This design was run with modified .lib files in place of the original ASAP7 PDK's. Gate delays, capacitances and power were changed (see the excerpt below), so these are not the results of the original ASAP7. The PDK's .lef, .gds and wire RC files are unchanged.

## config.mk

```make
export PLATFORM = asap7
export DESIGN_NAME = qspi_dual_phy
export DESIGN_NICKNAME = d
export VERILOG_FILES = /design/src/rtl/qspi_dual_phy.sv
export SDC_FILE = /design/constraint.sdc
export NUM_CORES = 1
export LEC_CHECK = 0
export BC_NLDM_LIB_FILES = /design/modified/asap7sc7p5t_AO_RVT_FF_nldm_211120.lib /design/modified/asap7sc7p5t_INVBUF_RVT_FF_nldm_220122.lib /design/modified/asap7sc7p5t_OA_RVT_FF_nldm_211120.lib /design/modified/asap7sc7p5t_SIMPLE_RVT_FF_nldm_211120.lib /design/modified/asap7sc7p5t_SEQ_RVT_FF_nldm_220123.lib
export BUFFER_PORTS_ARGS = -buffer_cell BUFx2_ASAP7_75t_R
export CAP_MARGIN = 10
export CORE_ASPECT_RATIO = 0.8
export CORE_MARGIN = 1
export CORE_UTILIZATION = 40
export CORNER = BC
export DETAILED_ROUTE_END_ITERATION = 10
export GPL_ROUTABILITY_DRIVEN = 0
export PLACE_DENSITY_LB_ADDON = 0.05
export SYNTH_ARGS = -nofsm -noshare
export SYNTH_HDL_FRONTEND = slang
export SYNTH_SLANG_ARGS = --single-unit
```

## constraint.sdc

```tcl
# times in ps, capacitances in fF
create_clock -name CLK -period 180 [get_ports CLK]
set_input_delay 0 -clock CLK [delete_from_list [all_inputs] [get_ports CLK]]
set_output_delay 0 -clock CLK [all_outputs]
set_load 3 [all_outputs]
```

## src/rtl/qspi_dual_phy.sv

```systemverilog
// Dual-line QSPI pad front end: synchronizes SS/SCLK/QD into CLK, assembles received
// 2-bit pairs into bytes and shifts transmit bytes onto QD under a ready/load handshake.
module qspi_dual_phy #(
  parameter int SYNC_STAGES = 2
) (
  input  logic       CLK,
  input  logic       RST_N,
  input  logic       SS,
  input  logic       SCLK,
  input  logic [1:0] QD_READ,
  output logic [1:0] QD_WRITE,
  output logic [1:0] QD_WRITE_ENABLE,
  output logic [7:0] RX_DATA,
  output logic       RX_VALID,
  output logic       RX_FIRST,
  input  logic [7:0] TX_DATA,
  input  logic       TX_LOAD,
  output logic       TX_READY,
  input  logic       TX_EN,
  output logic       TX_UNDERRUN,
  output logic       BUSY,
  output logic       FRAME_START,
  output logic       FRAME_END,
  output logic       ERR_PARTIAL
);
  typedef enum logic {IDLE = 1'b0, ACTIVE = 1'b1} state_e;

  state_e                      state_q, state_d;
  logic [SYNC_STAGES-1:0]      ss_sync_q, sclk_sync_q;
  logic [SYNC_STAGES-1:0][1:0] qd_sync_q;
  logic                        ss_prev_q, sclk_prev_q;
  logic                        ss_fall_s, ss_rise_s, sclk_rise_s, sclk_fall_s;
  logic [1:0]                  qd_s;
  logic                        tx_take_s;

  logic [1:0] cnt_q, cnt_d;
  logic [5:0] rx_shift_q, rx_shift_d;
  logic [7:0] rx_data_q, rx_data_d;
  logic       rxb_done_q, rxb_done_d, rxb_first_q, rxb_first_d;
  logic       rx_valid_q, rx_valid_d, rx_first_q, rx_first_d;
  logic       first_byte_q, first_byte_d;
  logic [7:0] tx_shift_q, tx_shift_d, hold_q, hold_d;
  logic       tx_ready_q, tx_ready_d, underrun_q, underrun_d;
  logic       load_pend_q, load_pend_d;
  logic       frame_start_q, frame_start_d, frame_end_q, frame_end_d;
  logic       err_partial_q, err_partial_d;
  logic [1:0] qd_write_q, qd_write_d, qd_oe_q, qd_oe_d;

  // Synchronizer chains; the extra prev flops feed the edge detectors.
  always_ff @(posedge CLK or negedge RST_N) begin
    if (!RST_N) begin
      ss_sync_q   <= '0;
      sclk_sync_q <= '0;
      qd_sync_q   <= '0;
      ss_prev_q   <= 1'b0;
      sclk_prev_q <= 1'b0;
    end else begin
      ss_sync_q   <= {ss_sync_q[SYNC_STAGES-2:0], SS};
      sclk_sync_q <= {sclk_sync_q[SYNC_STAGES-2:0], SCLK};
      qd_sync_q   <= {qd_sync_q[SYNC_STAGES-2:0], QD_READ};
      ss_prev_q   <= ss_sync_q[SYNC_STAGES-1];
      sclk_prev_q <= sclk_sync_q[SYNC_STAGES-1];
    end
  end

  assign ss_fall_s   = ss_prev_q & ~ss_sync_q[SYNC_STAGES-1];
  assign ss_rise_s   = ~ss_prev_q & ss_sync_q[SYNC_STAGES-1];
  assign sclk_rise_s = ~sclk_prev_q & sclk_sync_q[SYNC_STAGES-1];
  assign sclk_fall_s = sclk_prev_q & ~sclk_sync_q[SYNC_STAGES-1];
  assign qd_s        = qd_sync_q[SYNC_STAGES-1];

  // Frame state register.
  always_ff @(posedge CLK or negedge RST_N) begin
    if (!RST_N) state_q <= IDLE;
    else        state_q <= state_d;
  end

  // Next-state, RX assembly, TX shift/holding handshake and registered pad drive.
  always_comb begin
    state_d       = state_q;
    cnt_d         = cnt_q;
    rx_shift_d    = rx_shift_q;
    rx_data_d     = rx_data_q;
    rxb_done_d    = 1'b0;
    rxb_first_d   = 1'b0;
    rx_valid_d    = rxb_done_q;
    rx_first_d    = rxb_done_q & rxb_first_q;
    first_byte_d  = first_byte_q;
    tx_shift_d    = tx_shift_q;
    hold_d        = hold_q;
    tx_ready_d    = tx_ready_q;
    underrun_d    = underrun_q;
    load_pend_d   = load_pend_q;
    frame_start_d = 1'b0;
    frame_end_d   = 1'b0;
    err_partial_d = 1'b0;
    qd_write_d    = tx_shift_q[7:6];
    qd_oe_d       = {2{TX_EN & (state_q == ACTIVE)}};
    tx_take_s     = 1'b0;

    case (state_q)
      IDLE: begin
        if (ss_fall_s) begin
          state_d       = ACTIVE;
          frame_start_d = 1'b1;
          cnt_d         = 2'd0;
          underrun_d    = 1'b0;
          load_pend_d   = 1'b0;
          first_byte_d  = 1'b1;
          tx_take_s     = 1'b1;
        end else begin
          state_d = IDLE;
        end
      end
      ACTIVE: begin
        if (sclk_rise_s) begin
          rx_shift_d = {rx_shift_q[3:0], qd_s};
          cnt_d      = cnt_q + 2'd1;
          if (cnt_q == 2'd3) begin
            rx_data_d    = {rx_shift_q, qd_s};
            rxb_done_d   = 1'b1;
            rxb_first_d  = first_byte_q;
            first_byte_d = 1'b0;
            load_pend_d  = 1'b1;
          end else begin
            load_pend_d = load_pend_q;
          end
        end else if (sclk_fall_s) begin
          if (load_pend_q) begin
            load_pend_d = 1'b0;
            tx_take_s   = 1'b1;
          end else begin
            tx_shift_d = {tx_shift_q[5:0], 2'b00};
          end
        end else begin
          cnt_d = cnt_q;
        end
        // A byte completing in the same cycle as SS rise leaves the counter at zero.
        if (ss_rise_s) begin
          state_d       = IDLE;
          frame_end_d   = 1'b1;
          err_partial_d = (cnt_d != 2'd0);
        end else begin
          state_d = ACTIVE;
        end
      end
      default: state_d = IDLE;
    endcase

    if (tx_take_s) begin
      if (!tx_ready_q) begin
        tx_shift_d = hold_q;
        tx_ready_d = 1'b1;
      end else begin
        tx_shift_d = 8'h00;
        underrun_d = 1'b1;
      end
    end else begin
      tx_shift_d = tx_shift_d;
    end

    if (TX_LOAD && tx_ready_q) begin
      hold_d     = TX_DATA;
      tx_ready_d = 1'b0;
    end else begin
      hold_d = hold_d;
    end
  end

  // Datapath and output registers.
  always_ff @(posedge CLK or negedge RST_N) begin
    if (!RST_N) begin
      cnt_q         <= 2'd0;
      rx_shift_q    <= 6'd0;
      rx_data_q     <= 8'h00;
      rxb_done_q    <= 1'b0;
      rxb_first_q   <= 1'b0;
      rx_valid_q    <= 1'b0;
      rx_first_q    <= 1'b0;
      first_byte_q  <= 1'b0;
      tx_shift_q    <= 8'h00;
      hold_q        <= 8'h00;
      tx_ready_q    <= 1'b1;
      underrun_q    <= 1'b0;
      load_pend_q   <= 1'b0;
      frame_start_q <= 1'b0;
      frame_end_q   <= 1'b0;
      err_partial_q <= 1'b0;
      qd_write_q    <= 2'b00;
      qd_oe_q       <= 2'b00;
    end else begin
      cnt_q         <= cnt_d;
      rx_shift_q    <= rx_shift_d;
      rx_data_q     <= rx_data_d;
      rxb_done_q    <= rxb_done_d;
      rxb_first_q   <= rxb_first_d;
      rx_valid_q    <= rx_valid_d;
      rx_first_q    <= rx_first_d;
      first_byte_q  <= first_byte_d;
      tx_shift_q    <= tx_shift_d;
      hold_q        <= hold_d;
      tx_ready_q    <= tx_ready_d;
      underrun_q    <= underrun_d;
      load_pend_q   <= load_pend_d;
      frame_start_q <= frame_start_d;
      frame_end_q   <= frame_end_d;
      err_partial_q <= err_partial_d;
      qd_write_q    <= qd_write_d;
      qd_oe_q       <= qd_oe_d;
    end
  end

  assign QD_WRITE        = qd_write_q;
  assign QD_WRITE_ENABLE = qd_oe_q;
  assign RX_DATA         = rx_data_q;
  assign RX_VALID        = rx_valid_q;
  assign RX_FIRST        = rx_first_q;
  assign TX_READY        = tx_ready_q;
  assign TX_UNDERRUN     = underrun_q;
  assign BUSY            = (state_q == ACTIVE);
  assign FRAME_START     = frame_start_q;
  assign FRAME_END       = frame_end_q;
  assign ERR_PARTIAL     = err_partial_q;
endmodule

```

## asap7_excerpts/config.mk

```make
# From asap7/config.mk (excerpt)
# The design's config.mk overrides what is set with ?=.
export DONT_USE_CELLS          = *x1p*_ASAP7* *xp*_ASAP7*
export DONT_USE_CELLS          += SDF* ICG*
export PLACE_DENSITY ?= 0.60
export MIN_ROUTING_LAYER       ?= M2
export MIN_CLK_ROUTING_LAYER   ?= M4
export MAX_ROUTING_LAYER       ?= M7
```

## asap7_excerpts/tech.lef

```lef
# From asap7/lef/asap7_tech_1x_201209.lef (excerpt)
LAYER M2
  TYPE ROUTING ;
  DIRECTION HORIZONTAL ;
  WIDTH 0.018 ;
  PITCH 0.045 0.036 ;
END M2
LAYER M3
  TYPE ROUTING ;
  DIRECTION VERTICAL ;
  PITCH 0.036 ;
  WIDTH 0.018 ;
END M3
LAYER M4
  TYPE ROUTING ;
  DIRECTION HORIZONTAL ;
  PITCH 0.048 ;
  WIDTH 0.024 ;
END M4
LAYER M5
  TYPE ROUTING ;
  DIRECTION VERTICAL ;
  PITCH 0.048 ;
  WIDTH 0.024 ;
END M5
LAYER M6
  TYPE ROUTING ;
  DIRECTION HORIZONTAL ;
  PITCH 0.064 ;
  WIDTH 0.032 ;
END M6
LAYER M7
  TYPE ROUTING ;
  DIRECTION VERTICAL ;
  PITCH 0.064 ;
  WIDTH 0.032 ;
  TYPE ROUTING ;
  DIRECTION VERTICAL ;
END M7
# From asap7/lef/asap7sc7p5t_28_R_1x_220121a.lef (excerpt)
SITE asap7sc7p5t
  CLASS CORE ;
  SIZE 0.054 BY 0.270 ;
END asap7sc7p5t
```

## asap7_excerpts/setRC.tcl

```tcl
# From asap7/setRC.tcl (excerpt)
# kohm/um and fF/um, for estimates until the routed wires are extracted.
set_layer_rc -layer M2 -resistance 4.62311E-02 -capacitance 1.84542E-01
set_layer_rc -layer M3 -resistance 3.63251E-02 -capacitance 1.53955E-01
set_layer_rc -layer M4 -resistance 2.03083E-02 -capacitance 1.89434E-01
set_layer_rc -layer M5 -resistance 1.93005E-02 -capacitance 1.71593E-01
set_layer_rc -layer M6 -resistance 1.18619E-02 -capacitance 1.76146E-01
set_layer_rc -layer M7 -resistance 1.25311E-02 -capacitance 1.47030E-01
set_wire_rc -signal -resistance 3.23151E-02 -capacitance 1.73323E-01
set_wire_rc -clock -resistance 5.13971E-02 -capacitance 1.44549E-01
```

## asap7_excerpts/modified/cells.lib

```liberty
/* Modified .lib (not the original ASAP7 values) */
/* Excerpt of the modified library that the flow read. It holds, for a selection of cell families,
   the type with the most total area after synthesis (run 1). It also covers part of the worst setup
   path after layout (run 1). Some of that path's arcs have their delay table, with only the index
   points near the path's slews and loads. Where several tables fit an arc's edges, the slowest sets
   its delay; tables that set no delay on this path are left out. Further tables are examples, with
   their first few index points only. Units and nominal conditions, the same in each file, are given
   once. Everything else is left out. */
/* /design/modified/asap7sc7p5t_AO_RVT_FF_nldm_211120.lib (modified) */
library (asap7sc7p5t_AO_RVT_FF_nldm_211120) {
  delay_model : table_lookup;
  capacitive_load_unit (1,ff);
  leakage_power_unit : "1pW";
  time_unit : "1ps";
  voltage_unit : "1V";
  nom_voltage : 0.77;
  lu_table_template (delay_template_7x7_x1) {
    variable_1 : input_net_transition;
    variable_2 : total_output_net_capacitance;
  }
  power_lut_template (power_template_7x7_x1) {
    variable_1 : input_transition_time;
    variable_2 : total_output_net_capacitance;
  }
  cell (AO21x1_ASAP7_75t_R) {
    area : 0.08748;
    pin (Y) {
      direction : output;
      function : "(A1 * A2) + (B)";
      max_capacitance : 46.08;
      timing () {
        related_pin : "A2";
        timing_sense : positive_unate;
        timing_type : combinational;
        cell_fall (delay_template_7x7_x1) {
          index_1 ("10, 20");
          index_2 ("2.88, 5.76, 11.52, 23.04");
          values ( \
            "16.4472, 21.9044, 32.4824, 53.5069", \
            "18.5475, 24.0063, 34.6007, 55.6251" \
          );
        }
      }
    }
    pin (A1) {
      direction : input;
      capacitance : 0.477406;
    }
    pin (A2) {
      direction : input;
      capacitance : 0.488313;
    }
    pin (B) {
      direction : input;
      capacitance : 0.488537;
    }
  }
  cell (AOI21x1_ASAP7_75t_R) {
    area : 0.11664;
    leakage_power () {
      value : 103.415;
    }
    pin (Y) {
      direction : output;
      function : "(!A1 * !B) + (!A2 * !B)";
      max_capacitance : 23.04;
      internal_power () {
        related_pin : "B";
        when : "(!A1 * !A2)";
        rise_power (power_template_7x7_x1) {
          index_1 ("5, 10");
          index_2 ("0.36, 0.72");
          values ( \
            "0.302064, 0.306511", \
            "0.296981, 0.299448" \
          );
        }
      }
    }
    pin (A1) {
      direction : input;
      capacitance : 0.954638;
    }
    pin (A2) {
      direction : input;
      capacitance : 0.839123;
    }
    pin (B) {
      direction : input;
      capacitance : 0.956047;
    }
  }
}
/* /design/modified/asap7sc7p5t_INVBUF_RVT_FF_nldm_220122.lib (modified) */
library (asap7sc7p5t_INVBUF_RVT_FF_nldm_211120) {
  lu_table_template (delay_template_7x7_x1) {
    variable_1 : input_net_transition;
    variable_2 : total_output_net_capacitance;
  }
  power_lut_template (power_template_7x7_x1) {
    variable_1 : input_transition_time;
    variable_2 : total_output_net_capacitance;
  }
  cell (BUFx2_ASAP7_75t_R) {
    area : 0.0729;
    leakage_power () {
      value : 106.114;
    }
    pin (Y) {
      direction : output;
      function : "A";
      max_capacitance : 92.16;
      timing () {
        related_pin : "A";
        timing_sense : positive_unate;
        timing_type : combinational;
        cell_rise (delay_template_7x7_x1) {
          index_1 ("5, 10");
          index_2 ("1.44, 2.88, 5.76");
          values ( \
            "7.31481, 8.63311, 10.9707", \
            "8.19375, 9.50868, 11.8477" \
          );
        }
      }
    }
    pin (A) {
      direction : input;
      capacitance : 0.507797;
    }
  }
  cell (INVx1_ASAP7_75t_R) {
    area : 0.04374;
    leakage_power () {
      value : 46.315;
    }
    pin (Y) {
      direction : output;
      function : "!A";
      max_capacitance : 46.08;
      internal_power () {
        related_pin : "A";
        rise_power (power_template_7x7_x1) {
          index_1 ("5, 10");
          index_2 ("0.72, 1.44");
          values ( \
            "0.160797, 0.165606", \
            "0.15482, 0.157715" \
          );
        }
      }
    }
    pin (A) {
      direction : input;
      capacitance : 0.608507;
    }
  }
  cell (INVx2_ASAP7_75t_R) {
    area : 0.05832;
    pin (Y) {
      direction : output;
      function : "!A";
      max_capacitance : 92.16;
      timing () {
        related_pin : "A";
        timing_sense : negative_unate;
        timing_type : combinational;
        cell_fall (delay_template_7x7_x1) {
          index_1 ("20, 40, 80");
          index_2 ("2.88, 5.76");
          values ( \
            "6.39967, 9.19815", \
            "8.20807, 11.9447", \
            "10.367, 15.3332" \
          );
        }
      }
    }
    pin (A) {
      direction : input;
      capacitance : 1.1752;
    }
  }
}
/* /design/modified/asap7sc7p5t_OA_RVT_FF_nldm_211120.lib (modified) */
library (asap7sc7p5t_OA_RVT_FF_nldm_211120) {
  lu_table_template (delay_template_7x7_x1) {
    variable_1 : input_net_transition;
    variable_2 : total_output_net_capacitance;
  }
  cell (OA22x2_ASAP7_75t_R) {
    area : 0.1458;
    leakage_power () {
      value : 177.42;
    }
    pin (Y) {
      direction : output;
      function : "(A1 * B1) + (A1 * B2) + (A2 * B1) + (A2 * B2)";
      max_capacitance : 92.16;
    }
    pin (A1) {
      direction : input;
      capacitance : 0.598598;
    }
    pin (A2) {
      direction : input;
      capacitance : 0.636599;
    }
    pin (B1) {
      direction : input;
      capacitance : 0.551939;
    }
    pin (B2) {
      direction : input;
      capacitance : 0.605842;
    }
  }
  cell (OAI22x1_ASAP7_75t_R) {
    area : 0.1458;
    pin (Y) {
      direction : output;
      function : "(!A1 * !A2) + (!B1 * !B2)";
      max_capacitance : 46.08;
      timing () {
        related_pin : "A2";
        timing_sense : negative_unate;
        timing_type : combinational;
        when : "(!A1 * B1 * !B2)";
        cell_rise (delay_template_7x7_x1) {
          index_1 ("40, 80");
          index_2 ("0.72, 1.44, 2.88");
          values ( \
            "8.12421, 9.99917, 13.0821", \
            "10.7109, 13.0982, 17.0697" \
          );
        }
      }
    }
    pin (A1) {
      direction : input;
      capacitance : 1.17369;
    }
    pin (A2) {
      direction : input;
      capacitance : 1.30849;
    }
    pin (B1) {
      direction : input;
      capacitance : 1.0823;
    }
    pin (B2) {
      direction : input;
      capacitance : 1.22427;
    }
  }
}
/* /design/modified/asap7sc7p5t_SIMPLE_RVT_FF_nldm_211120.lib (modified) */
library (asap7sc7p5t_SIMPLE_RVT_FF_nldm_250407) {
  lu_table_template (delay_template_7x7) {
    variable_1 : input_net_transition;
    variable_2 : total_output_net_capacitance;
  }
  cell (AND2x4_ASAP7_75t_R) {
    area : 0.1458;
    cell_leakage_power : 403.95;
    leakage_power () {
      value : 403.95;
    }
    pin (Y) {
      direction : output;
      function : "(A * B)";
      max_capacitance : 184.32;
      timing () {
        related_pin : "A";
        timing_sense : positive_unate;
        timing_type : combinational;
        cell_rise (delay_template_7x7) {
          index_1 ("5, 10");
          index_2 ("2.88, 5.76");
          values ( \
            "12.0352, 14.159", \
            "12.8637, 14.9879" \
          );
        }
      }
    }
    pin (A) {
      direction : input;
      capacitance : 0.936481;
    }
    pin (B) {
      direction : input;
      capacitance : 0.902459;
    }
  }
  cell (MAJx2_ASAP7_75t_R) {
    area : 0.13122;
    cell_leakage_power : 222.403;
    leakage_power () {
      value : 222.403;
    }
    pin (Y) {
      direction : output;
      function : "(A * B) + (A * C) + (B * C)";
      max_capacitance : 92.16;
      timing () {
        related_pin : "A";
        timing_sense : positive_unate;
        timing_type : combinational;
        cell_rise (delay_template_7x7) {
          index_1 ("5, 10");
          index_2 ("1.44, 2.88");
          values ( \
            "11.8895, 13.729", \
            "12.9229, 14.7595" \
          );
        }
      }
    }
    pin (A) {
      direction : input;
      capacitance : 0.508269;
    }
    pin (B) {
      direction : input;
      capacitance : 0.963039;
    }
    pin (C) {
      direction : input;
      capacitance : 0.829336;
    }
  }
  cell (NAND2x1_ASAP7_75t_R) {
    area : 0.08748;
    cell_leakage_power : 88.3576;
    leakage_power () {
      value : 88.3576;
    }
    pin (Y) {
      direction : output;
      function : "(!A) + (!B)";
      max_capacitance : 46.08;
      timing () {
        related_pin : "A";
        timing_sense : negative_unate;
        timing_type : combinational;
        cell_rise (delay_template_7x7) {
          index_1 ("5, 10");
          index_2 ("0.72, 1.44");
          values ( \
            "5.04071, 6.34218", \
            "6.10609, 7.41533" \
          );
        }
      }
    }
    pin (A) {
      direction : input;
      capacitance : 1.06819;
    }
    pin (B) {
      direction : input;
      capacitance : 1.06974;
    }
  }
  cell (NOR2x1_ASAP7_75t_R) {
    area : 0.08748;
    cell_leakage_power : 100.003;
    leakage_power () {
      value : 100.003;
    }
    pin (Y) {
      direction : output;
      function : "(!A * !B)";
      max_capacitance : 46.08;
      timing () {
        related_pin : "A";
        timing_sense : negative_unate;
        timing_type : combinational;
        cell_rise (delay_template_7x7) {
          index_1 ("5, 10, 20");
          index_2 ("0.72, 1.44");
          values ( \
            "6.72714, 8.60009", \
            "7.93548, 9.86821", \
            "9.49221, 11.7966" \
          );
        }
      }
    }
    pin (A) {
      direction : input;
      capacitance : 1.26375;
    }
    pin (B) {
      direction : input;
      capacitance : 1.28086;
    }
  }
  cell (OR3x1_ASAP7_75t_R) {
    area : 0.08748;
    cell_leakage_power : 129.596;
    leakage_power () {
      value : 129.596;
    }
    pin (Y) {
      direction : output;
      function : "(A) + (B) + (C)";
      max_capacitance : 46.08;
    }
    pin (A) {
      direction : input;
      capacitance : 0.568715;
    }
    pin (B) {
      direction : input;
      capacitance : 0.533473;
    }
    pin (C) {
      direction : input;
      capacitance : 0.562253;
    }
  }
  cell (OR4x2_ASAP7_75t_R) {
    area : 0.11664;
    pin (Y) {
      direction : output;
      function : "(A) + (B) + (C) + (D)";
      max_capacitance : 92.16;
      timing () {
        related_pin : "D";
        timing_sense : positive_unate;
        timing_type : combinational;
        cell_fall (delay_template_7x7) {
          index_1 ("5, 10, 20");
          index_2 ("1.44, 2.88, 5.76");
          values ( \
            "35.0807, 38.7201, 44.5416", \
            "35.9768, 39.615, 45.4316", \
            "37.6046, 41.2411, 47.0618" \
          );
        }
      }
    }
    pin (A) {
      direction : input;
      capacitance : 0.571549;
    }
    pin (B) {
      direction : input;
      capacitance : 0.534154;
    }
    pin (C) {
      direction : input;
      capacitance : 0.532164;
    }
    pin (D) {
      direction : input;
      capacitance : 0.547852;
    }
  }
  cell (TIEHIx1_ASAP7_75t_R) {
    area : 0.04374;
    cell_leakage_power : 1.21078;
    leakage_power () {
      value : 1.21078;
    }
    pin (H) {
      direction : output;
      function : "1";
    }
  }
}
/* /design/modified/asap7sc7p5t_SEQ_RVT_FF_nldm_220123.lib (modified) */
library (asap7sc7p5t_SEQ_RVT_FF_nldm_220123) {
  lu_table_template (delay_template_7x7) {
    variable_1 : input_net_transition;
    variable_2 : total_output_net_capacitance;
  }
  power_lut_template (passive_power_template_7x1) {
    variable_1 : input_transition_time;
  }
  cell (DFFASRHQNx1_ASAP7_75t_R) {
    area : 0.37908;
    leakage_power () {
      value : 331.768;
    }
    pin (QN) {
      direction : output;
      function : "IQN";
      max_capacitance : 46.08;
      timing () {
        related_pin : "CLK";
        timing_sense : non_unate;
        timing_type : rising_edge;
        cell_rise (delay_template_7x7) {
          index_1 ("10, 20, 40");
          index_2 ("2.88, 5.76, 11.52");
          values ( \
            "48.3117, 58.0845, 74.7495", \
            "51.0465, 60.8223, 77.481", \
            "55.0141, 64.7892, 81.4411" \
          );
        }
      }
    }
    pin (CLK) {
      direction : input;
      capacitance : 0.538373;
      internal_power () {
        when : "(!D * !RESETN * !SETN * !QN)";
        rise_power (passive_power_template_7x1) {
          index_1 ("5, 10");
          values ( \
            "0.291015, 0.286804" \
          );
        }
      }
    }
    pin (D) {
      direction : input;
      capacitance : 0.667069;
    }
    pin (RESETN) {
      direction : input;
      capacitance : 0.859113;
    }
    pin (SETN) {
      direction : input;
      capacitance : 1.24597;
    }
    ff (IQN,IQNN) {
      clear : "!SETN";
      clocked_on : "CLK";
      next_state : "!D";
      preset : "!RESETN";
    }
  }
}
```

# results with the modified .lib
* Cells and area after synthesis (run 1), for the excerpt's cell types
Cells by type:
- DFFASRHQNx1 | number 57, area of all instances 21.608 um^2
- AOI21x1 | number 16, area of all instances 1.866 um^2
- INVx1 | number 31, area of all instances 1.356 um^2
- AND2x4 | number 7, area of all instances 1.021 um^2
- OA22x2 | number 6, area of all instances 0.875 um^2
- AO21x1 | number 9, area of all instances 0.787 um^2
- NOR2x1 | number 9, area of all instances 0.787 um^2
- OAI22x1 | number 3, area of all instances 0.437 um^2
- OR3x1 | number 4, area of all instances 0.350 um^2
- BUFx2 | number 4, area of all instances 0.292 um^2
- NAND2x1 | number 3, area of all instances 0.262 um^2
- OR4x2 | number 2, area of all instances 0.233 um^2
- MAJx2 | number 1, area of all instances 0.131 um^2
- INVx2 | number 2, area of all instances 0.117 um^2
- TIEHIx1 | number 1, area of all instances 0.044 um^2
- other types (13) | number 35, area of all instances 3.543 um^2
- total | number 190, area of all instances 33.709 um^2

* Slew, load and delay along the final worst setup path (run 1)
Loads are pin plus wire capacitance. Wire resistance can move a delay away from a plain table lookup.
Start of the path: path type register -> register, clock arrival at the launching flip-flop 23.7 ps
Arcs:
- DFFASRHQNx1 | timing arc CLK->QN, edge in and out rise->rise, input wire delay 0.0 ps, input transition 12.9 ps, load capacitance 4.90 fF, cell delay 55.7 ps
- INVx2 | timing arc A->Y, edge in and out rise->fall, input wire delay 0.5 ps, input transition 41.0 ps, load capacitance 3.00 fF, cell delay 8.3 ps
- OR4x2 | timing arc D->Y, edge in and out fall->fall, input wire delay 0.2 ps, input transition 10.8 ps, load capacitance 1.12 fF, cell delay 35.3 ps
- AO21x1 | timing arc A2->Y, edge in and out fall->fall, input wire delay 0.1 ps, input transition 12.1 ps, load capacitance 10.30 fF, cell delay 30.1 ps
- OAI22x1 | timing arc A2->Y, edge in and out fall->rise, input wire delay 0.5 ps, input transition 44.9 ps, load capacitance 0.80 fF, cell delay 8.6 ps
At the end point: arrival 163.2 ps, required time 189.6 ps, setup slack 26.4 ps

# results with the modified .lib
==> impl_metrics.yaml, run 1 <==
worst_setup_path:
  slowest_delay_ps: 56
  path_buf_inv: 1
  startpoint_type: "flop"
  cp-end-kind: "flop"
  worstSetupPathType: "flop to flop"
  slowest_stage: "DFFASRHQNx1"
  cp_max_fo: 8
  crit_chain: "INVx2 > OR4x2 > AO21x1 > OAI22x1"
  cp_top_family: "flip-flops"
  required_ps: 190
  cp.arrival_ps: 163
logic_synthesis:
  synth.yosys.seq_area_share_pct: 64.10
  ys.flop_type: "DFFASRHQNx1"
  synth_cell_types: 28
  avgSynthCellArea_um2: 0.1774
  synth.area.top_cells: "DFFASRHQNx1 64%, AOI21x1 5.5%, INVx1 4.0%"
  synth_largest_area_cell: "DFFASRHQNx1"
  syn_inst: 190
  synthesis.area_um2: 33.71
  async_flop_share_pct: 100.0
  yosys_warnings: 1
  yosys.area.top_type_share_pct: 64.10
  ys_ff_latch: 57
sta:
  tightest_slew_ps: 83.59
  fin_worst_skew_ps: 2.059
  fin_crit_sh_pct: 85.33
  period_minus_slack_ps: 153.6
  fin_setup_tns_ps: 0
  fmax_mhz: 6510
  fin_ws_ps: 26.40
  drv_slew: 0
  setup_viol: 0
  rsz0062_at_grt: "no"
  maxSlewHeadroom_pct: 73.88
  final-hold-violation-count: 0
grt:
  grt_pass1_wl_um: 950
  globalRouteOverflowTotal: 0
  grt_pass1_vias: 2099
  grt_max_degree: 39
  grt_use_total_pct: 6.133
cells_and_area:
  mostFrequentLayoutCells: "113 x BUFx2, 57 x DFFASRHQNx1, 57 x TIEHIx1"
  syn2layout_area_growth_pct: 38.24
  drive_gt1_share_pct: 44.48
  final_util_pct: 56.37
  n_antenna_cell: 0
  final_nets: 374
  layout_commonest_cell: "BUFx2"
pwr:
  total_power_uw: 1420
  seq_power_share_pct: 44.3
  p_leak_uw: 0.03181
  pwr-share-clk_pct: 22.9
  p_sw_uw: 507.9
  combPwrFrac_pct: 32.8
  power.internal_uw: 912.3
  peakVddDrop_uv: 9340
  switching_share_pct: 35.76
  p_per_area_nw_per_um2: 30480
clock_tree:
  clock_path_buffers: 2
  clk_pin_slew_ps: 13
  clock_latency_ps: 24
  clock_sinks: 57
  cts_tree: "built"
  clockRootBuffer: "BUFx2"
  cts.htree.levels: 3
  cts_buffers: 9
place:
  dp.final_hpwl_um: 363.5
  portBuffers: 35
  place_ws_ps: 29.19
die:
  num_rows: 30
  ios: 36
  core_um2: 82.67
  die_h_um: 10.21
  fp.dieW_um: 12.26
  start_util_pct: 40.78
  dieArea_um2: 125.2
detailed_routing:
  post_drt_wl_per_cell_um: 1.374
  viasPerCell: 5.320
  wl_um: 580
  drt_first_iter_violations: 56
  dr.pass1.iters: 3
  num_vias: 2245
  ant_nets: 0
  drc: 0
min_path:
  min_path_type: "input pin to flop"
run_status:
  status: "completed"
flow_run:
  drv_cap: 0
==> power by group through the flow <==
stage	Sequential, µW	Clock (µW)	Combinational [µW]
after floorplan	623	0	321
after global placement	637	0	401
after detailed placement	637	0	404
after CTS	630	331	464
after global routing	639	345	492
final	629	326	466
==> what timing repair did <==
action                                 CTS  global route
hold buffers                            66             3
endpoints found under the hold margin   53             3
gates resized for setup                  0             0
setup buffers                            0             0
==> worst paths after layout <==
| kind | from | endpoint | slack (ps) | cells after the start |
|---|---|---|---|---|
| worst max-delay path | sclk_sync_q[1]$_DFF_PN0_ | tx_shift_q[0]$_DFFE_PN0P_ | 26 | 4 |
| worst min-delay path | QD_READ[1] | qd_sync_q[1]$_DFF_PN0_ | 2 | 6 |
| worst max register to register | sclk_sync_q[1]$_DFF_PN0_ | tx_shift_q[0]$_DFFE_PN0P_ | 26 | 4 |
| worst min register to register | qd_sync_q[1]$_DFF_PN0_ | qd_s[1]$_DFF_PN0_ | 28 | 1 |
| max in group asynchronous | RST_N | TX_UNDERRUN$_DFF_PN0_ | 135 | 8 |
| min in group asynchronous | RST_N | TX_READY$_DFFE_PN1P_ | 5 | 8 |
==> routing by layer <==
metal / up-vias / track usage [%] / wire [µm]
M1: 886 / - / -
M4: 24 / 3.576 / 52
M6: 0 / 0 / 0
M7: - / 0 / 0
M5: 0 / 2.004 / 22
M2: 1259 / 13.63 / 242
M3: 76 / 11.13 / 263
==> synth_stat cells, types with 2 or more instances <==
cell	n
BUFx2	4
AND3x1	2
AO21x1	9
INVx3	2
NAND2x1	3
AND2x2	10
OAI21x1	7
NOR2x1	9
OAI22x1	3
INVx2	2
OA211x2	2
OR3x1	4
OR4x2	2
INVx1	31
AND2x4	7
DFFASRHQNx1	57
OA22x2	6
AOI21x1	16
OA21x2	5
==> worst min-delay path: cells and delay by family <==
kind,cells,cell delay [ps]
buf+inv,6,38
==> through the flow <==
step,cell area [µm²],cells,hold slack (ps)
detailed placement,40.17,338,-3.676
global placement,40.17,338,-3.745
floorplan,36.16,246,-26.05
CTS,46.38,419,0.2158
global route,46.60,422,0.5087
finish,46.60,422,1.928
==> cell type report <==
cell class                      count  area, µm²
Fill cell                         434      36.07
Sequential cell                    57      21.61
Multi-Input combinational cell     89      9.710
Timing Repair Buffer              108      7.932
Tie cell                           57      2.493
Tap cell                           60      1.750
Inverter                           36      1.706
Clock buffer                       12      1.181
Clock inverter                      3     0.2187
==> flip-flops by register name, summed over array words and instances, names as in the netlist, 2 cells and up <==
name and count:
QD_WRITE 2, RX_DATA 8, cnt_q 2, hold_q 8, qd_s 2, qd_sync_q 2, rx_shift_q 6, sclk_sync_q 2
ss_sync_q 2, tx_shift_q 8
==> cells by family after synthesis <==
group,after synthesis,share of synthesized area (%)
DFF,57,64.10
AOI/OAI and AO/OA,49,16.74
buffers and inverters,43,6.964
and+or+nand+nor,39,11.68
adders and majority gates,1,0.3893
other,1,0.1298
Power figures use the tool's default switching activity.
==> inputs of run 2 (changes only) <==
==> constraint.sdc (replaced) <==
# times in ps, capacitances in fF
create_clock -name CLK -period 150 [get_ports CLK]
set_input_delay 0 -clock CLK [delete_from_list [all_inputs] [get_ports CLK]]
set_output_delay 0 -clock CLK [all_outputs]
set_load 3 [all_outputs]
# results with the modified .lib
==> run 2 against run 1 <==
Compared with the run above:
- critical path depth up 2
- global-route usage increased by 0.17 points
- via count increased by 3.6%
- routed wire length up 0.86%
- critical endpoint is now RX_DATA[5]$_DFFE_PN0P_
- worst hold slack gained 1.5 ps
- first-iteration DRC count down 66%
- utilization increased by 0.37 points
- count of clock-buffer cells in the layout is 1 higher
- die area unchanged
- final cell count increased by 1.2%
- largest cell class unchanged
- combinational power up 21%
==> impl_metrics.yaml, run 2 (synthesis results as in run 1) <==
detailed_routing:
  wl_um: 585
  drt_first_iter_violations: 19
  viasPerCell: 5.447
  ant_nets: 0
  num_vias: 2326
  post_drt_wl_per_cell_um: 1.370
  drc: 0
  dr.pass1.iters: 2
sta:
  fin_ws_ps: 13.80
  fin_crit_sh_pct: 90.80
  fin_setup_tns_ps: 0
  tightest_slew_ps: 76.23
  fmax_mhz: 7342
  fin_worst_skew_ps: 2.445
  drv_slew: 0
  setup_viol: 0
  final-hold-violation-count: 0
  rsz0062_at_grt: "no"
  maxSlewHeadroom_pct: 76.18
  period_minus_slack_ps: 136.2
pwr:
  combPwrFrac_pct: 33.3
  seq_power_share_pct: 44.5
  switching_share_pct: 35.96
  power.internal_uw: 1085
  p_sw_uw: 609.1
  p_per_area_nw_per_um2: 36110
  pwr-share-clk_pct: 22.3
  p_leak_uw: 0.03217
  peakVddDrop_uv: 8494
die:
  ios: 36
  fp.dieW_um: 12.26
  core_um2: 82.67
  die_h_um: 10.21
  start_util_pct: 40.78
  dieArea_um2: 125.2
  num_rows: 30
place:
  place_ws_ps: 16.31
  portBuffers: 35
  dp.final_hpwl_um: 368.2
flow_run:
  drv_cap: 0
clock_tree:
  clockRootBuffer: "BUFx2"
  clock_path_buffers: 2
  ctsResizeCount: 0
  clk_pin_slew_ps: 13
  cts_tree: "built"
  clock_latency_ps: 24
  cts.htree.levels: 3
  clock_sinks: 57
  cts_buffers: 9
worst_setup_path:
  cp.arrival_ps: 145
  cp-end-kind: "flop"
  worstSetupPathType: "flop to flop"
  required_ps: 159
  startpoint_type: "flop"
  cp_max_fo: 11
cells_and_area:
  syn2layout_area_growth_pct: 39.14
  drive_gt1_share_pct: 45.23
  mostFrequentLayoutCells: "114 x BUFx2, 57 x DFFASRHQNx1, 57 x TIEHIx1"
  layout_commonest_cell: "BUFx2"
  n_antenna_cell: 0
  final_nets: 378
min_path:
  min_path_type: "input pin to flop"
grt:
  grt_pass1_wl_um: 979
  grt_max_degree: 37
  globalRouteOverflowTotal: 0
  grt_pass1_vias: 2213
  grt_use_total_pct: 6.305
run_status:
  status: "completed"
[run 2: cell types whose count changed in the layout (fill, tap and decap cells not counted), sizes merged]
cell,before,now
BUF,120,125
[run 2: power groups by stage]
stage | clock, µW | sequential, µW | combinational (µW)
3_5_place_dp | 0 | 763 | 489
5_1_grt | 399 | 767 | 597
4_1_cts | 381 | 755 | 562
3_3_place_gp | 0 | 763 | 486
6_report | 377 | 753 | 564
2_1_floorplan | 0 | 748 | 385
[run 2: path summary, 6_finish.rpt]
kind / from / end / slack, ps / cells after the start
worst min-delay path: TX_LOAD / TX_READY$_DFFE_PN1P_ / 3 / 4
worst min register to register: sclk_sync_q[0]$_DFF_PN0_ / sclk_sync_q[1]$_DFF_PN0_ / 27 / 1
max in group asynchronous: RST_N / RX_DATA[0]$_DFFE_PN0P_ / 108 / 8
worst max register to register: sclk_prev_q$_DFF_PN0_ / RX_DATA[5]$_DFFE_PN0P_ / 14 / 6
min in group asynchronous: RST_N / TX_READY$_DFFE_PN1P_ / 4 / 8
worst max-delay path: sclk_prev_q$_DFF_PN0_ / RX_DATA[5]$_DFFE_PN0P_ / 14 / 6
[run 2: stage by stage]
step	cells	hold WS (ps)	instance area, µm²	power (µW)	utilization, %
after detailed placement	341	-3.686	40.43	1251	48.91
after CTS	423	0.09494	46.61	1698	56.38
final	427	3.410	46.90	1694	56.74
after global placement	341	-3.731	40.43	1248	48.91
after floorplan	246	-26.05	36.16	1133	-
after global routing	427	2.635	46.90	1762	56.74
[run 2: cell type report]
cell class / count / area (µm²)
fillers: 466 / 35.76
well taps: 60 / 1.750
multi-input cells: 89 / 9.710
clock inverters: 3 / 0.2187
inverters: 36 / 1.706
flip-flops and latches: 57 / 21.61
clock buffers: 13 / 1.152
repair buffers: 112 / 8.267
tie cells: 57 / 2.493
[run 2: critical path, cell delays in order (launching register included)]
cell	delay, ps
DFFASRHQNx1	39
BUFx3	11
INVx4	4
OR5x1	34
BUFx3	13
AND2x4	13
AOI21x1	6
[run 2: metal layers]
layer	vias up	track usage (%)	wire length, µm
M5	0	1.900	20
M3	97	11.85	272
M7	-	0	0
M2	1311	13.40	238
M1	895	-	-
M4	23	3.959	54
M6	0	0	0
[run 2: repair_timing]
| action | in CTS | in global routing |
|---|---|---|
| setup buffers | 0 | 0 |
| endpoints found under the hold margin | 51 | 4 |
| hold buffers | 66 | 4 |
==> inputs of run 3 (changes only) <==
--- a/config.mk
+++ b/config.mk
@@ -10,7 +10,7 @@
 export CAP_MARGIN = 10
 export CORE_ASPECT_RATIO = 0.8
 export CORE_MARGIN = 1
-export CORE_UTILIZATION = 40
+export CORE_UTILIZATION = 30
 export CORNER = BC
 export DETAILED_ROUTE_END_ITERATION = 10
 export GPL_ROUTABILITY_DRIVEN = 0
# results with the modified .lib
==> run 3 against run 2 <==
Compared with the run above:
- final cell count grew 0.70%
- critical path depth fell by 1
- fmax down 3.1%
- sequential power hardly changed
- sequential share of layout area fell by 0.19 points
- routed wire length is 1.2% higher
==> impl_metrics.yaml, run 3 (synthesis results as in run 1) <==
die:
  die_h_um: 11.48
  dieArea_um2: 159.0
  num_rows: 34
  core_um2: 108.1
  start_util_pct: 31.19
  ios: 36
  fp.dieW_um: 13.85
clock_tree:
  cts_buffers: 9
  clock_path_buffers: 2
  clock_latency_ps: 24
  clockRootBuffer: "BUFx4"
  cts_tree: "built"
  clock_sinks: 57
  cts.htree.levels: 3
  clk_pin_slew_ps: 8
worst_setup_path:
  required_ps: 160
  reg2reg_to: "tx_shift_q[2]$_DFFE_PN0P_"
  startpoint_type: "flop"
  worstSetupPathType: "flop to flop"
  crit_end: "tx_shift_q[2]$_DFFE_PN0P_"
  r2r_slack_ps: 9
  rr_startpoint: "sclk_prev_q$_DFF_PN0_"
  cp.arrival_ps: 150
  reg2reg_depth: 5
  cp-end-kind: "flop"
  crit_start: "sclk_prev_q$_DFF_PN0_"
  cp_max_fo: 8
grt:
  grt_max_degree: 38
  grt_use_total_pct: 4.936
  globalRouteOverflowTotal: 0
  grt_pass1_wl_um: 976
  grt_pass1_vias: 2146
sta:
  drv_slew: 0
  fin_worst_skew_ps: 1.219
  maxSlewHeadroom_pct: 74.43
  tightest_slew_ps: 81.81
  rsz0062_at_grt: "no"
  final-hold-violation-count: 0
  fin_crit_sh_pct: 93.67
  fin_setup_tns_ps: 0
  fmax_mhz: 7117
  period_minus_slack_ps: 140.5
  setup_viol: 0
pwr:
  combPwrFrac_pct: 32.6
  peakVddDrop_uv: 7071
  switching_share_pct: 33.56
  p_per_area_nw_per_um2: 36980
  p_leak_uw: 0.03242
  p_sw_uw: 584.6
  seq_power_share_pct: 43.2
  power.internal_uw: 1157
  pwr-share-clk_pct: 24.2
  total_power_uw: 1742
cells_and_area:
  n_antenna_cell: 0
  fin_area_um2: 47.09
  layout_commonest_cell: "BUFx2"
  n_fill_cell: 558
  final-seq-area_um2: 21.61
  drive_gt1_share_pct: 44.48
  mostFrequentLayoutCells: "100 x BUFx2, 57 x DFFASRHQNx1, 57 x TIEHIx1"
  syn2layout_area_growth_pct: 39.71
  multi_input_area_um2: 9.710
  final_nets: 375
  final_util_pct: 43.58
detailed_routing:
  dr.pass1.iters: 3
  drc: 0
  num_vias: 2220
  ant_nets: 0
  post_drt_wl_per_cell_um: 1.377
  wl_um: 592
  viasPerCell: 5.163
  drt_first_iter_violations: 27
run_status:
  status: "completed"
min_path:
  min_path_type: "input pin to asynchronous set/reset pin"
flow_run:
  drv_cap: 0
place:
  placed_area_um2: 40.84
  portBuffers: 35
  dp.final_hpwl_um: 386.6
## run 3: area by class of cell
class / instances / area share, %
inverters: 36 / 3.622
tie cells: 57 / 5.294
well taps: 68 / 4.211
clock buffers: 14 / 3.220
multi-input cells: 89 / 20.62
flip-flops and latches: 57 / 45.88
repair buffers: 109 / 17.15
## run 3: timing repair
item | CTS | global route
resized for setup | 0 | 0
setup buffers | 0 | 0
hold endpoints to repair | 52 | 0
hold buffers | 65 | 0
setup endpoints to repair | 0 | 0
## run 3: critical path: stages, from the launching register on
cell and delay, ps:
DFFASRHQNx1 49, BUFx3 12, OR4x2 35, AO21x1 12, BUFx3 11, OAI21x1 5
## run 3: power groups by stage
stage               Sequential (µW)  Combinational, µW  Clock [µW]
floorplan                       748                385           0
global placement                763                497           0
detailed placement              761                501           0
CTS                             757                572         431
global route                    767                599         449
finish                          753                568         421
## run 3: worst min-delay path by stage
stage / cells after the start / end
detailed placement: 1 / qd_sync_q[0]$_DFF_PN0_
finish: 7 / TX_READY$_DFFE_PN1P_
floorplan: 0 / TX_READY$_DFFE_PN1P_
CTS: 7 / TX_READY$_DFFE_PN1P_
global placement: 1 / sclk_sync_q[0]$_DFF_PN0_
global route: 6 / sclk_sync_q[0]$_DFF_PN0_
## run 3: layer usage
layer | routed length [µm] | part of all wire [%] | GRT usage, %
M2 | 264 | 45 | 11.16
M3 | 257 | 43 | 8.602
M4 | 47 | 7.9 | 2.787
M5 | 22 | 3.7 | 2.014
M6 | 0 | 0 | 0
M7 | 0 | 0 | 0
## run 3: per-stage QoR
step / instances / setup WS [ps] / hold WS (ps)
4_1_cts: 430 / 10.32 / 0.3017
3_5_place_dp: 351 / 11.46 / -3.689
2_1_floorplan: 246 / 7.999 / -26.05
5_1_grt: 430 / 7.579 / 0.5351
3_3_place_gp: 351 / 12.73 / -3.744
6_report: 430 / 9.495 / 1.350
